<file path="config.mk">
export PLATFORM = ihp-sg13g2
export DESIGN_NAME = pe_mac_pipe
export DESIGN_NICKNAME = d
export VERILOG_FILES = /design/src/rtl/pe_pkg.sv /design/src/rtl/pe_mul_stage.sv /design/src/rtl/pe_mac_pipe.sv
export SDC_FILE = /design/constraint.sdc
export NUM_CORES = 1
export LEC_CHECK = 0
export BUFFER_PORTS_ARGS = -buffer_cell sg13g2_buf_4
export CELL_PAD_IN_SITES_DETAIL_PLACEMENT = 1
export CELL_PAD_IN_SITES_GLOBAL_PLACEMENT = 1
export CORE_UTILIZATION = 31
export DETAILED_ROUTE_END_ITERATION = 8
export GPL_ROUTABILITY_DRIVEN = 1
export HOLD_SLACK_MARGIN = 0.06
export PLACE_DENSITY = 0.69
export SETUP_SLACK_MARGIN = 0.5
export SLEW_MARGIN = 20
export SYNTH_ARGS = -nofsm -noshare
export SYNTH_HDL_FRONTEND = slang
export SYNTH_SLANG_ARGS = --single-unit
</file>
<file path="constraint.sdc">
create_clock -name CLK -period 5.5 [get_ports CLK]
set_input_delay 1.1 -clock CLK [delete_from_list [all_inputs] [get_ports CLK]]
set_output_delay 1.1 -clock CLK [all_outputs]
set_load 0.03 [all_outputs]
</file>
<file path="src/rtl/pe_pkg.sv">
// Shared definitions for the PE MAC pipeline: mode encoding and saturation bounds.
package pe_pkg;

  typedef enum logic {
    PE_MODE_OS = 1'b0,
    PE_MODE_WS = 1'b1
  } pe_mode_e;

  // Bounds are built wide and truncated by the caller to its accumulator width.
  localparam int PE_BOUND_W = 128;

  function automatic logic [PE_BOUND_W-1:0] pe_sat_max(input int w, input bit sgn);
    logic [PE_BOUND_W-1:0] one;
    one = PE_BOUND_W'(1);
    return sgn ? ((one << (w - 1)) - one) : ((one << w) - one);
  endfunction

  function automatic logic [PE_BOUND_W-1:0] pe_sat_min(input int w, input bit sgn);
    logic [PE_BOUND_W-1:0] one;
    one = PE_BOUND_W'(1);
    return sgn ? (one << (w - 1)) : '0;
  endfunction

endpackage

</file>
<file path="src/rtl/pe_mul_stage.sv">
// Registered multiply stage: product of the captured operands, extended to accumulator width.
module pe_mul_stage #(
  parameter int OPND_BWIDTH = 8,
  parameter int ACC_BWIDTH  = 32,
  parameter int SIGNED      = 1
) (
  input  logic                   CLK,
  input  logic                   RST,
  input  logic                   en,
  input  logic                   kill,
  input  logic [OPND_BWIDTH-1:0] a,
  input  logic [OPND_BWIDTH-1:0] b,
  input  logic                   a_vld,
  input  logic                   b_vld,
  output logic [ACC_BWIDTH-1:0]  prod,
  output logic                   prod_vld
);
  localparam int PW = 2 * OPND_BWIDTH;

  logic [ACC_BWIDTH-1:0] prod_ext;

  generate
    if (SIGNED != 0) begin : g_sgn
      logic signed [PW-1:0] ae, be, p;
      assign ae       = {{OPND_BWIDTH{a[OPND_BWIDTH-1]}}, a};
      assign be       = {{OPND_BWIDTH{b[OPND_BWIDTH-1]}}, b};
      assign p        = ae * be;
      assign prod_ext = ACC_BWIDTH'(p);
    end else begin : g_uns
      logic [PW-1:0] p;
      assign p        = {{OPND_BWIDTH{1'b0}}, a} * {{OPND_BWIDTH{1'b0}}, b};
      assign prod_ext = ACC_BWIDTH'(p);
    end
  endgenerate

  always_ff @(posedge CLK) begin
    if (RST) begin
      prod     <= '0;
      prod_vld <= 1'b0;
    end else if (en) begin
      prod     <= prod_ext;
      prod_vld <= a_vld & b_vld & ~kill;
    end
  end

endmodule

</file>
<file path="src/rtl/pe_mac_pipe.sv">
// Systolic PE: operand capture, registered multiply, accumulate in OS or WS mode
// with optional saturation and a sticky overflow flag.
module pe_mac_pipe
  import pe_pkg::*;
#(
  parameter int OPND_BWIDTH = 8,
  parameter int ACC_BWIDTH  = 32,
  parameter int SIGNED      = 1,
  parameter int SAT_EN      = 0
) (
  input  logic                   CLK,
  input  logic                   RST,
  input  logic                   ROWE,
  input  logic                   COLE,
  input  logic                   MODE,
  input  logic                   COMPUTE,
  input  logic                   FLUSH,
  input  logic                   LOAD_W,
  input  logic                   CLR_ACC,
  input  logic [OPND_BWIDTH-1:0] OPND1_in,
  input  logic                   OPND1_VLD_in,
  input  logic [OPND_BWIDTH-1:0] OPND2_in,
  input  logic                   OPND2_VLD_in,
  input  logic [ACC_BWIDTH-1:0]  ACC_in,
  input  logic                   ACC_VLD_in,
  output logic [OPND_BWIDTH-1:0] OPND1_out,
  output logic                   OPND1_VLD_out,
  output logic [OPND_BWIDTH-1:0] OPND2_out,
  output logic                   OPND2_VLD_out,
  output logic [ACC_BWIDTH-1:0]  ACC_out,
  output logic                   ACC_VLD_out,
  output logic                   OVF
);
  localparam int AW = ACC_BWIDTH;
  localparam logic [AW-1:0] ACC_MAX = AW'(pe_sat_max(AW, SIGNED != 0));
  localparam logic [AW-1:0] ACC_MIN = AW'(pe_sat_min(AW, SIGNED != 0));

  generate
    if (ACC_BWIDTH < 2 * OPND_BWIDTH) begin : g_bad_width
      $error("pe_mac_pipe: ACC_BWIDTH must be >= 2*OPND_BWIDTH");
    end
  endgenerate

  logic en, ws, flush_os, nop, adv;
  logic [OPND_BWIDTH-1:0] opnd1_reg, opnd2_reg, weight;
  logic opnd1_vld, opnd2_vld, w_vld;
  logic [AW-1:0] prod, acc_reg;
  logic prod_vld, acc_vld, ovf_q;

  // FLUSH only means something in OS; COMPUTE+FLUSH there freezes the whole PE.
  assign en       = ROWE & COLE;
  assign ws       = (pe_mode_e'(MODE) == PE_MODE_WS);
  assign flush_os = FLUSH & ~ws;
  assign nop      = COMPUTE & flush_os;
  assign adv      = en & ~nop;

  // In WS the weight is snapshotted into opnd2_reg at capture, so a same-cycle
  // LOAD_W affects only later operands.
  always_ff @(posedge CLK) begin
    if (RST) begin
      opnd1_reg <= '0;
      opnd1_vld <= 1'b0;
      opnd2_reg <= '0;
      opnd2_vld <= 1'b0;
      weight    <= '0;
      w_vld     <= 1'b0;
    end else if (adv) begin
      if (COMPUTE) begin
        opnd1_reg <= OPND1_in;
        opnd1_vld <= OPND1_VLD_in;
        opnd2_reg <= ws ? weight : OPND2_in;
        opnd2_vld <= ws ? w_vld : OPND2_VLD_in;
      end else begin
        opnd1_vld <= 1'b0;
        opnd2_vld <= 1'b0;
      end
      if (LOAD_W) begin
        weight <= OPND2_in;
        w_vld  <= OPND2_VLD_in;
      end
    end
  end

  pe_mul_stage #(
    .OPND_BWIDTH (OPND_BWIDTH),
    .ACC_BWIDTH  (ACC_BWIDTH),
    .SIGNED      (SIGNED)
  ) u_mul (
    .CLK      (CLK),
    .RST      (RST),
    .en       (adv),
    .kill     (flush_os),
    .a        (opnd1_reg),
    .b        (opnd2_reg),
    .a_vld    (opnd1_vld),
    .b_vld    (opnd2_vld),
    .prod     (prod),
    .prod_vld (prod_vld)
  );

  logic [AW-1:0] addend, clamp, sum_res;
  logic [AW:0]   sum_full;
  logic          sum_ovf;

  // One extra bit of sum carries the true result for overflow detection.
  always_comb begin
    addend = ws ? ACC_in : acc_reg;
    if (SIGNED != 0) begin
      sum_full = {addend[AW-1], addend} + {prod[AW-1], prod};
      sum_ovf  = sum_full[AW] ^ sum_full[AW-1];
      clamp    = sum_full[AW] ? ACC_MIN : ACC_MAX;
    end else begin
      sum_full = {1'b0, addend} + {1'b0, prod};
      sum_ovf  = sum_full[AW];
      clamp    = ACC_MAX;
    end
    sum_res = (sum_ovf && (SAT_EN != 0)) ? clamp : sum_full[AW-1:0];
  end

  always_ff @(posedge CLK) begin
    if (RST) begin
      acc_reg <= '0;
      acc_vld <= 1'b0;
      ovf_q   <= 1'b0;
    end else if (adv) begin
      if (CLR_ACC) begin
        acc_reg <= prod_vld ? prod : '0;
        acc_vld <= prod_vld;
        ovf_q   <= 1'b0;
      end else if (flush_os) begin
        acc_reg <= ACC_in;
        acc_vld <= ACC_VLD_in;
      end else if (prod_vld) begin
        acc_reg <= sum_res;
        acc_vld <= ws ? ACC_VLD_in : 1'b1;
        if (sum_ovf) ovf_q <= 1'b1;
      end else if (ws) begin
        acc_reg <= ACC_in;
        acc_vld <= 1'b0;
      end
    end
  end

  assign OPND1_out     = opnd1_reg;
  assign OPND1_VLD_out = opnd1_vld;
  assign OPND2_out     = ws ? weight : opnd2_reg;
  assign OPND2_VLD_out = ws ? w_vld : opnd2_vld;
  assign ACC_out       = acc_reg;
  assign ACC_VLD_out   = acc_vld;
  assign OVF           = ovf_q;

endmodule

</file>
==> flow_summary_export.csv, run 1 <==
group,metric,value,unit
outcome,status,"complete, but fails checks",
outcome,violations,"fanout limit",
critical_path,arrival,4.02,ns
clock_tree,hold_buffers,0,
clock_tree,post-cts-setup-buffers,0,
layout,drive_gt1_share,8.58,%
clock_tree,h-tree-depth,4,
routing,drt-initial-drc-count,550,
sta,whs,0.301,ns
flow_run,drv_cap,0,
clock_tree,cts.clk_slew.worst_paths,0.03,ns
floorplan,initial_utilization,31.4,%
placement,dp.final_hpwl,36000,um
global_route,grt_use_total,7.94,%
critical_path,reg2reg_from,"opnd2_reg[0]",
power_and_ir_drop,intPower,1.36,mW
sta,setup_tns,0,ns
clock_tree,cts_num_sinks,78,
layout,largest_reg_flops,32,
floorplan,die_h,268,um
power_and_ir_drop,seqPwrFrac,46.7,%
routing,dr_wl_metal4,1000,um
yosys,ys_seq_area_share,22.7,%
placement,globalplace.congestion,0.517,
critical_path,critPathCaptureType,"flop",
sta,fanout_violations,1,
routing,routed_via_density,6.17,
critical_path,required,5.66,ns
routing,wl,43500,um
power_and_ir_drop,p_per_area,90.2,nW/um^2
layout,diodes,0,
layout,final_cell_mix,"nand2_1, nor2_1, o21ai_1",
layout,synthToLayoutAreaGrowth,15.5,%
clock_tree,cts_buffers,17,
routing,wl_metal2,21700,um
clock_tree,cts_resized,0,
yosys,synth_area,16800,sq um
sta,finalMaxSlewViolations,0,
critical_path,crit_start,"MODE",
global_route,grt_max_degree,17,
clock_tree,cts_buffer_depth,2,
sta,fin_crit,3.86,ns
yosys,synth_cells,1398,
power_and_ir_drop,p_comb_share,16.7,%
floorplan,num_rows,61,
global_route,antenna_found_initial,0,
routing,final_antenna_net_count,0,
sta,final.setup_skew,0.0123,ns
clock_tree,cts-root-buf,"buf_8",
routing,drc,0,
power_and_ir_drop,p_clk_share,36.6,%
layout,final_common_cell,"nand2_1",
floorplan,num_io_pins,112,
clock_tree,clk_latency,0.31,ns
floorplan,fp.dieW,268,um
sta,period_share,70.1,%
global_route,first_global_vias,10537,
floorplan,die_area,71900,sq um
sta,final_hold_viol_count,0,
sta,rsz0062_at_grt,"no",
sta,setup_viol,0,
critical_path,start_kind,"input pin",
routing,dr.pass1.iters,4,
yosys,ys_types,35,
yosys,ys_seq_elements,78,
power_and_ir_drop,p_leak,2070,nW
sta,tightest_slew,0.536,ns
critical_path,critical_path.max_fanout,8,
global_route,grt_overflow_total,0,
power_and_ir_drop,swShare,22.6,%
floorplan,coreArea,53700,sq um
power_and_ir_drop,p_sw,0.396,mW
routing,vias,9847,
floorplan,taps,0,
routing,metal3RoutedLength,20800,um
power_and_ir_drop,peakVddDrop,1.96,mV
critical_path,crit_type,"input pin to flop",
yosys,avgSynthCellArea,12.0,sq um
clock_tree,tritoncts,"built",
hold_path,hp-start,"weight[0]",
yosys,ys.flop_type,"dfrbpq_1",
sta,fmax,0.259,GHz
layout,final_nets,1656,
layout,fill_cells,4097,
routing,wl_per_cell,27.3,um
yosys,yosys_warnings,1,
global_route,grt_first_pass_wirelength,68900,um
placement,port_buffers,111,
sta,maxSlewHeadroom,78.6,%
hold_path,hp-class,"flop to flop",
[kinds of logic after synthesis]
group | after synthesis | share of synthesized area, %
AO/OA/AOI/OAI | 351 | 21.5
flip-flops | 78 | 22.7
multiplexers | 41 | 4.44
buffers and inverters | 158 | 7.95
AND/OR/NAND/NOR | 625 | 31.0
XOR/XNOR | 144 | 12.4
other | 1 | 0.0431
[final timing paths]
kind,slack (ns),cells after the start,endpoint
min,0.30,2,weight[0]
max,1.64,18,ACC_out[30]
min reg2reg,0.30,2,weight[0]
max reg2reg,1.99,20,u_mul.prod[14]
[cell type report]
cell class                      count  area (sq um)  share of cell area, %
Clock buffer                       17           749                   3.85
Clock inverter                      2          10.9                 0.0560
Inverter                           36           196                   1.01
Multi-Input combinational cell   1161         11700                   60.0
Sequential cell                    78          3820                   19.6
Tie cell                           78           566                   2.91
Timing Repair Buffer              224          2430                   12.5
[cell usage after synthesis (36+ instances only)]
library cell	instances	share of area (%)
inv_1	36	1.2
a221oi_1	49	4.2
and2_1	36	1.9
nor2_1	163	7.0
dfrbpq_1	78	23
nand2b_1	40	2.2
xnor2_1	99	8.5
nor3_1	65	3.5
nand2_1	188	8.1
mux2_1	39	4.2
o21ai_1	129	6.9
buf_1	88	3.8
a21oi_1	114	6.1
xor2_1	45	3.9
[critical path, stage by stage]
cell and delay, ns:
buf_4 0.09, buf_1 0.14, mux2_1 0.22, a221oi_1 0.21, o21ai_1 0.10, a221oi_1 0.29, a21oi_1 0.18, a221oi_1 0.21
nor2b_1 0.13, a22oi_1 0.29, nor2b_1 0.24, nand2_2 0.11, a21oi_2 0.11, nand4_1 0.13, nand2b_1 0.08, mux2_1 0.16
nand2b_1 0.09, a221oi_1 0.14
[per-layer routing]
layer	part of all wire, %	track usage (%)	vias to the layer above
Metal5	0.0046	0	-
Metal4	2.3	0.215	2
Metal3	48	13.8	145
Metal2	50	18.2	4544
Metal1	-	-	5156
[power groups by stage]
| stage | combinational [mW] | sequential [mW] | clock (mW) |
|---|---|---|---|
| 2_1_floorplan | 0.186 | 0.831 | 0 |
| 3_3_place_gp | 0.288 | 0.826 | 0 |
| 3_5_place_dp | 0.293 | 0.827 | 0 |
| 4_1_cts | 0.294 | 0.820 | 0.659 |
| 5_1_grt | 0.325 | 0.822 | 0.681 |
| 6_report | 0.294 | 0.819 | 0.642 |
[through the flow]
step / power [mW] / cells / setup WS [ns] / utilization, % / instance area (sq um)
after floorplan: 1.02 / 1475 / 1.50 / - / 17400
after global placement: 1.11 / 1577 / 1.49 / 34.8 / 18700
after detailed placement: 1.12 / 1577 / 1.41 / 34.8 / 18700
after CTS: 1.77 / 1596 / 1.72 / 36.2 / 19500
after global routing: 1.83 / 1596 / 1.44 / 36.2 / 19500
final: 1.75 / 1596 / 1.64 / 36.2 / 19500
(Power assumes the default switching activity.)
==> run 2, diff against run 1 <==
- PLACE_DENSITY: 0.69 -> 0.71
- clock period: 5.5 -> 3.25 ns (I/O delays scaled with it)
==> run 2 against run 1 <==
  * The flow still finishes with violations (fanout limit)
  * Global-route usage grew 0.31 points
  * Clock skew shrank 0.0035 ns
  * Combinational power grew 91%
  * Largest power group unchanged
==> flow_summary_export.csv, run 2 (synthesized netlist as in run 1, its figures left out) <==
group,metric,value,unit
critical_path,start_kind,"input pin",
critical_path,critPathCaptureType,"flop",
floorplan,die_h,268,um
floorplan,num_rows,61,
clock_tree,clk_latency,0.31,ns
sta,final.setup_skew,0.00880,ns
routing,wl_metal2,24500,um
routing,metal3RoutedLength,21000,um
power_and_ir_drop,p_leak,1940,nW
critical_path,crit_top_cell,"a221oi_1",
critical_path,r2r_slack,0.32,ns
clock_tree,cts_buffer_depth,2,
layout,drive_gt1_share,15.2,%
sta,fanout_violations,1,
sta,fmax,0.335,GHz
routing,dr_wl_metal4,1360,um
layout,final_common_cell,"buf_1",
sta,period_share,91.7,%
clock_tree,cts.clk_slew.worst_paths,0.03,ns
hold_path,hp-class,"flop to flop",
floorplan,coreArea,53700,sq um
routing,routed_via_density,5.98,
global_route,grt_first_pass_wirelength,71300,um
power_and_ir_drop,p_per_area,145,nW/um^2
layout,synthToLayoutAreaGrowth,27.2,%
placement,place_area,19000,sq um
critical_path,slowest_stage,"a221oi_1",
critical_path,cp_top_family,"compound AO/OA/AOI/OAI gates",
critical_path,arrival,3.14,ns
routing,vias,10646,
sta,setup_viol,0,
critical_path,cp_num_cells,21,
critical_path,critical_path.max_fanout,6,
global_route,grt_max_degree,17,
critical_path,critPathCapture,"ACC_out[30]",
sta,finalMaxSlewViolations,0,
critical_path,required,3.41,ns
routing,wl,46900,um
layout,final_nets,1827,
sta,fin_crit,2.98,ns
outcome,violations,"fanout limit",
sta,maxSlewHeadroom,82.0,%
sta,final_hold_viol_count,0,
floorplan,die_area,71900,sq um
routing,drt-initial-drc-count,575,
critical_path,path_cells,"buf_16 -> mux2_1 -> buf_2 -> and3_1 -> a221oi_1 -> o21ai_1 -> a221oi_1 -> buf_2 -> o21ai_1 -> a221oi_1 -> buf_1 -> nor2b_2 -> a22oi_1 -> nor2b_2 -> nand2_2 -> a21oi_2 -> nand4_1 -> nand2b_1 -> mux2_1 -> nand2b_1 -> a221oi_1",
critical_path,r2r-end,"u_mul.prod[15]",
clock_tree,tritoncts,"built",
clock_tree,cts-root-buf,"buf_8",
placement,port_buffers,111,
layout,final_cell_mix,"buf_1, nand2_1, nor2_1",
clock_tree,hold_buffers,0,
sta,rsz0062_at_grt,"yes",
clock_tree,h-tree-depth,4,
floorplan,taps,0,
placement,globalplace.congestion,0.530,
critical_path,crit_type,"input pin to flop",
clock_tree,cts_num_sinks,78,
placement,dp.final_hpwl,36200,um
power_and_ir_drop,peakVddDrop,3.91,mV
floorplan,num_io_pins,112,
critical_path,critPathMaxStageDelay,0.22,ns
routing,wl_per_cell,26.3,um
global_route,antenna_found_initial,0,
clock_tree,cts_buffers,17,
routing,drc,0,
critical_path,crit_start,"MODE",
floorplan,initial_utilization,31.4,%
layout,design_area,21400,sq um
sta,tightest_slew,0.452,ns
critical_path,reg2reg_from,"opnd2_reg[2]",
routing,final_antenna_net_count,0,
power_and_ir_drop,power,3.10,mW
critical_path,cp_num_buf_inv,4,
layout,largest_reg_flops,32,
routing,dr.pass1.iters,4,
outcome,status,"complete, but fails checks",
critical_path,ff2ff_path_depth,24,
flow_run,drv_cap,0,
global_route,first_global_vias,10769,
floorplan,fp.dieW,268,um
global_route,grt_overflow_total,0,
layout,diodes,0,
global_route,grt_use_total,8.25,%
run 2: timing repair:
action / CTS / global route
endpoints found under the setup margin: 30 / 29
setup buffers: 87 / 49
pin swaps: 57 / 77
resized for setup: 63 / 65
endpoints found under the hold margin: 0 / 0
run 2: stage by stage:
step	TNS, ns	worst slack (ns)	hold WS, ns	cells	utilization, %
6_report	0	0.269	0.298	1780	39.9
5_1_grt	0	0.0228	0.316	1780	39.9
4_1_cts	0	0.463	0.298	1731	38.7
3_5_place_dp	-0.0646	-0.0350	0.290	1612	35.4
3_3_place_gp	0	0.0500	0.288	1612	35.4
2_1_floorplan	0	0.229	0.278	1475	-
run 2: how the worst min path moves through the flow:
stage                   start         to  slack, ns  depth (start not counted)
global placement    weight[5]  weight[5]       0.29                          2
global route        weight[5]  weight[5]       0.32                          2
floorplan           weight[0]  weight[0]       0.28                          2
finish              weight[1]  weight[1]       0.30                          2
CTS                 weight[1]  weight[1]       0.30                          2
detailed placement  weight[1]  weight[1]       0.29                          2
run 2: final cells by class:
cell class              count  area, sq um
fillers                  4104        32300
clock inverters             2         10.9
clock buffers              30          844
flip-flops and latches     78         3850
multi-input cells        1161        11900
tie cells                  78          566
repair buffers            395         4020
inverters                  36          198
run 2: metal layers:
layer	track usage, %	vias up	share of wire, %
Metal1	-	5528	-
Metal2	19.9	4911	52
Metal3	13.6	207	45
Metal5	0	-	0
Metal4	0.0657	0	2.9
run 2: tightest hold or removal path, delay by kind of cell (launching register included):
kind	cells	cell delay (ns)
flops	1	0.17
compound gates	1	0.05
simple gates	1	0.04
run 2: power by group:
part | total, mW | switching (mW) | internal [mW]
Sequential | 1.39 | 0.0338 | 1.36
Clock | 1.15 | 0.365 | 0.784
Combinational | 0.561 | 0.317 | 0.243
Total | 3.10 | 0.716 | 2.38
==> run 3, diff against run 2 <==
- MAX_ROUTING_LAYER: unset -> Metal4
==> run 3 against run 2 <==
  * Design area is essentially flat
  * The run still ends with fanout limit unresolved
  * Via count increased by 0.16%
  * Power is 0.16% lower
  * Clock skew down 0.0015 ns
  * Sequential share of layout area hardly changed
  * Die area did not move
==> flow_summary_export.csv, run 3 (synthesized netlist as in run 1, its figures left out) <==
group,metric,value,unit
global_route,grt_first_pass_wirelength,71400,um
routing,final_antenna_net_count,0,
clock_tree,h-tree-depth,4,
global_route,grt_max_degree,17,
global_route,use_metal4,0.0657,%
global_route,antenna_found_initial,0,
global_route,first_global_vias,10839,
sta,maxSlewHeadroom,81.5,%
critical_path,cp_num_buf_inv,10,
layout,fin_cells,1782,
floorplan,coreArea,53700,sq um
power_and_ir_drop,p_leak,1940,nW
global_route,busiest_layer,"Metal2",
sta,final.setup_skew,0.00732,ns
critical_path,start_kind,"input pin",
layout,largest_reg_flops,32,
sta,period_share,90.6,%
critical_path,critPathMaxStageDelay,0.23,ns
critical_path,cp_top_family,"compound AO/OA/AOI/OAI gates",
critical_path,critical_path.max_fanout,6,
global_route,grt_use_metal3,13.6,%
floorplan,die_area,71900,sq um
critical_path,arrival,3.13,ns
critical_path,required,3.44,ns
sta,rsz0062_at_grt,"yes",
sta,fmax,0.340,GHz
outcome,violations,"fanout limit",
hold_path,hold_path_end,"weight[1]",
hold_path,hp-class,"flop to flop",
routing,drc,0,
clock_tree,cts_num_sinks,78,
floorplan,die_h,268,um
power_and_ir_drop,power,3.10,mW
clock_tree,cts_buffers,17,
layout,final_common_cell,"buf_1",
critical_path,crit_top_cell,"buf_1",
layout,register_area,3850,sq um
clock_tree,clk_latency,0.31,ns
routing,vias,10663,
routing,metal3RoutedLength,21000,um
layout,final_cell_mix,"buf_1, nand2_1, nor2_1",
outcome,status,"complete, but fails checks",
floorplan,fp.dieW,268,um
critical_path,crit_type,"input pin to flop",
routing,routed_via_density,5.98,
routing,wl_metal2,24500,um
critical_path,r2r-end,"u_mul.prod[15]",
floorplan,initial_utilization,31.4,%
hold_path,whs_path_depth,2,
layout,multi_input_area,11900,sq um
flow_run,drv_cap,0,
clock_tree,hold_buffers,0,
sta,setup_viol,0,
critical_path,ff2ff_path_depth,24,
clock_tree,cts_buffer_depth,2,
routing,wl,46700,um
routing,drt-initial-drc-count,539,
layout,drive_gt1_share,15.2,%
floorplan,num_rows,61,
sta,final_hold_viol_count,0,
placement,dp.final_hpwl,36200,um
critical_path,r2r_slack,0.33,ns
sta,fin_crit,2.95,ns
layout,diodes,0,
routing,wl_per_cell,26.2,um
critical_path,critPathCaptureType,"flop",
critical_path,reg2reg_from,"opnd2_reg[3]",
placement,dp.cells,1612,
clock_tree,cts.clk_slew.worst_paths,0.03,ns
layout,final_nets,1829,
floorplan,taps,0,
sta,fanout_violations,1,
clock_tree,tritoncts,"built",
routing,dr_wl_metal4,1290,um
sta,tightest_slew,0.463,ns
critical_path,slowest_stage,"a221oi_1",
power_and_ir_drop,peakVddDrop,4.88,mV
global_route,grt_overflow_total,0,
layout,fill_cells,4109,
power_and_ir_drop,p_per_area,145,nW/um^2
floorplan,num_io_pins,112,
hold_path,hp-start,"weight[1]",
global_route,metal2_usage,19.9,%
placement,globalplace.congestion,0.660,
routing,dr.pass1.iters,4,
sta,finalMaxSlewViolations,0,
layout,synthToLayoutAreaGrowth,27.2,%
clock_tree,cts-root-buf,"buf_8",
placement,port_buffers,111,
global_route,grt_use_total,11.4,%
-- run 3: changes by cell type in the layout (fill, tap and decap cells not counted) --
cell      delta
nor3_1       +1
nand2_1      -1
nand2_2      +1
mux2_2       -1
nand2b_1     +1
nor3_2       -1
mux2_1       +1
buf_2        +3
buf_8        -1
nand2b_2     -1
-- run 3: area by class of cell --
| cell class | instances | area share, % |
|---|---|---|
| clock inverters | 2 | 0.0508 |
| repair buffers | 397 | 18.8 |
| tie cells | 78 | 2.64 |
| clock buffers | 30 | 3.94 |
| multi-input cells | 1161 | 55.7 |
| flip-flops and latches | 78 | 18.0 |
| inverters | 36 | 0.923 |
-- run 3: metrics by stage --
step | area [sq um] | hold WS, ns | setup TNS (ns) | utilization [%] | setup slack (ns)
floorplan | 17500 | 0.278 | 0 | - | 0.229
global placement | 19000 | 0.288 | 0 | 35.4 | 0.0500
detailed placement | 19000 | 0.290 | -0.0646 | 35.4 | -0.0350
CTS | 20800 | 0.298 | 0 | 38.7 | 0.463
global route | 21400 | 0.316 | 0 | 39.9 | 0.0369
finish | 21400 | 0.298 | 0 | 39.9 | 0.305
-- run 3: report_power, final --
| part | internal, mW | switching, mW | total (mW) |
|---|---|---|---|
| Sequential | 1.36 | 0.0335 | 1.39 |
| Clock | 0.785 | 0.362 | 1.15 |
| Combinational | 0.242 | 0.317 | 0.559 |
| Total | 2.38 | 0.712 | 3.10 |
-- run 3: layer usage --
metal	vias to the layer above	part of all wire, %
Metal1	5536	-
Metal2	4918	52
Metal3	209	45
Metal4	0	2.8
Metal5	-	0
-- run 3: worst min-delay path, delay by kind of cell (launching register included) --
family / cells / cell delay [ns]
flip-flops: 1 / 0.17
AO/OA/AOI/OAI: 1 / 0.05
AND/OR/NAND/NOR: 1 / 0.04
-- run 3: worst max-delay path by stage --
stage	startpoint	slack [ns]	cells past startpoint	end
6_report	MODE	0.30	26	ACC_out[13]
5_1_grt	opnd2_reg[3]	0.04	21	u_mul.prod[14]
4_1_cts	MODE	0.46	19	ACC_out[30]
3_5_place_dp	MODE	-0.04	18	ACC_out[30]
3_3_place_gp	MODE	0.05	18	ACC_out[30]
2_1_floorplan	MODE	0.23	19	ACC_out[30]
-- run 3: repair_timing --
action | CTS | global route
gates resized for setup | 63 | 63
hold endpoints to repair | 0 | 0
endpoints found under the setup margin | 30 | 28
pin swaps | 57 | 85
setup buffers | 87 | 51
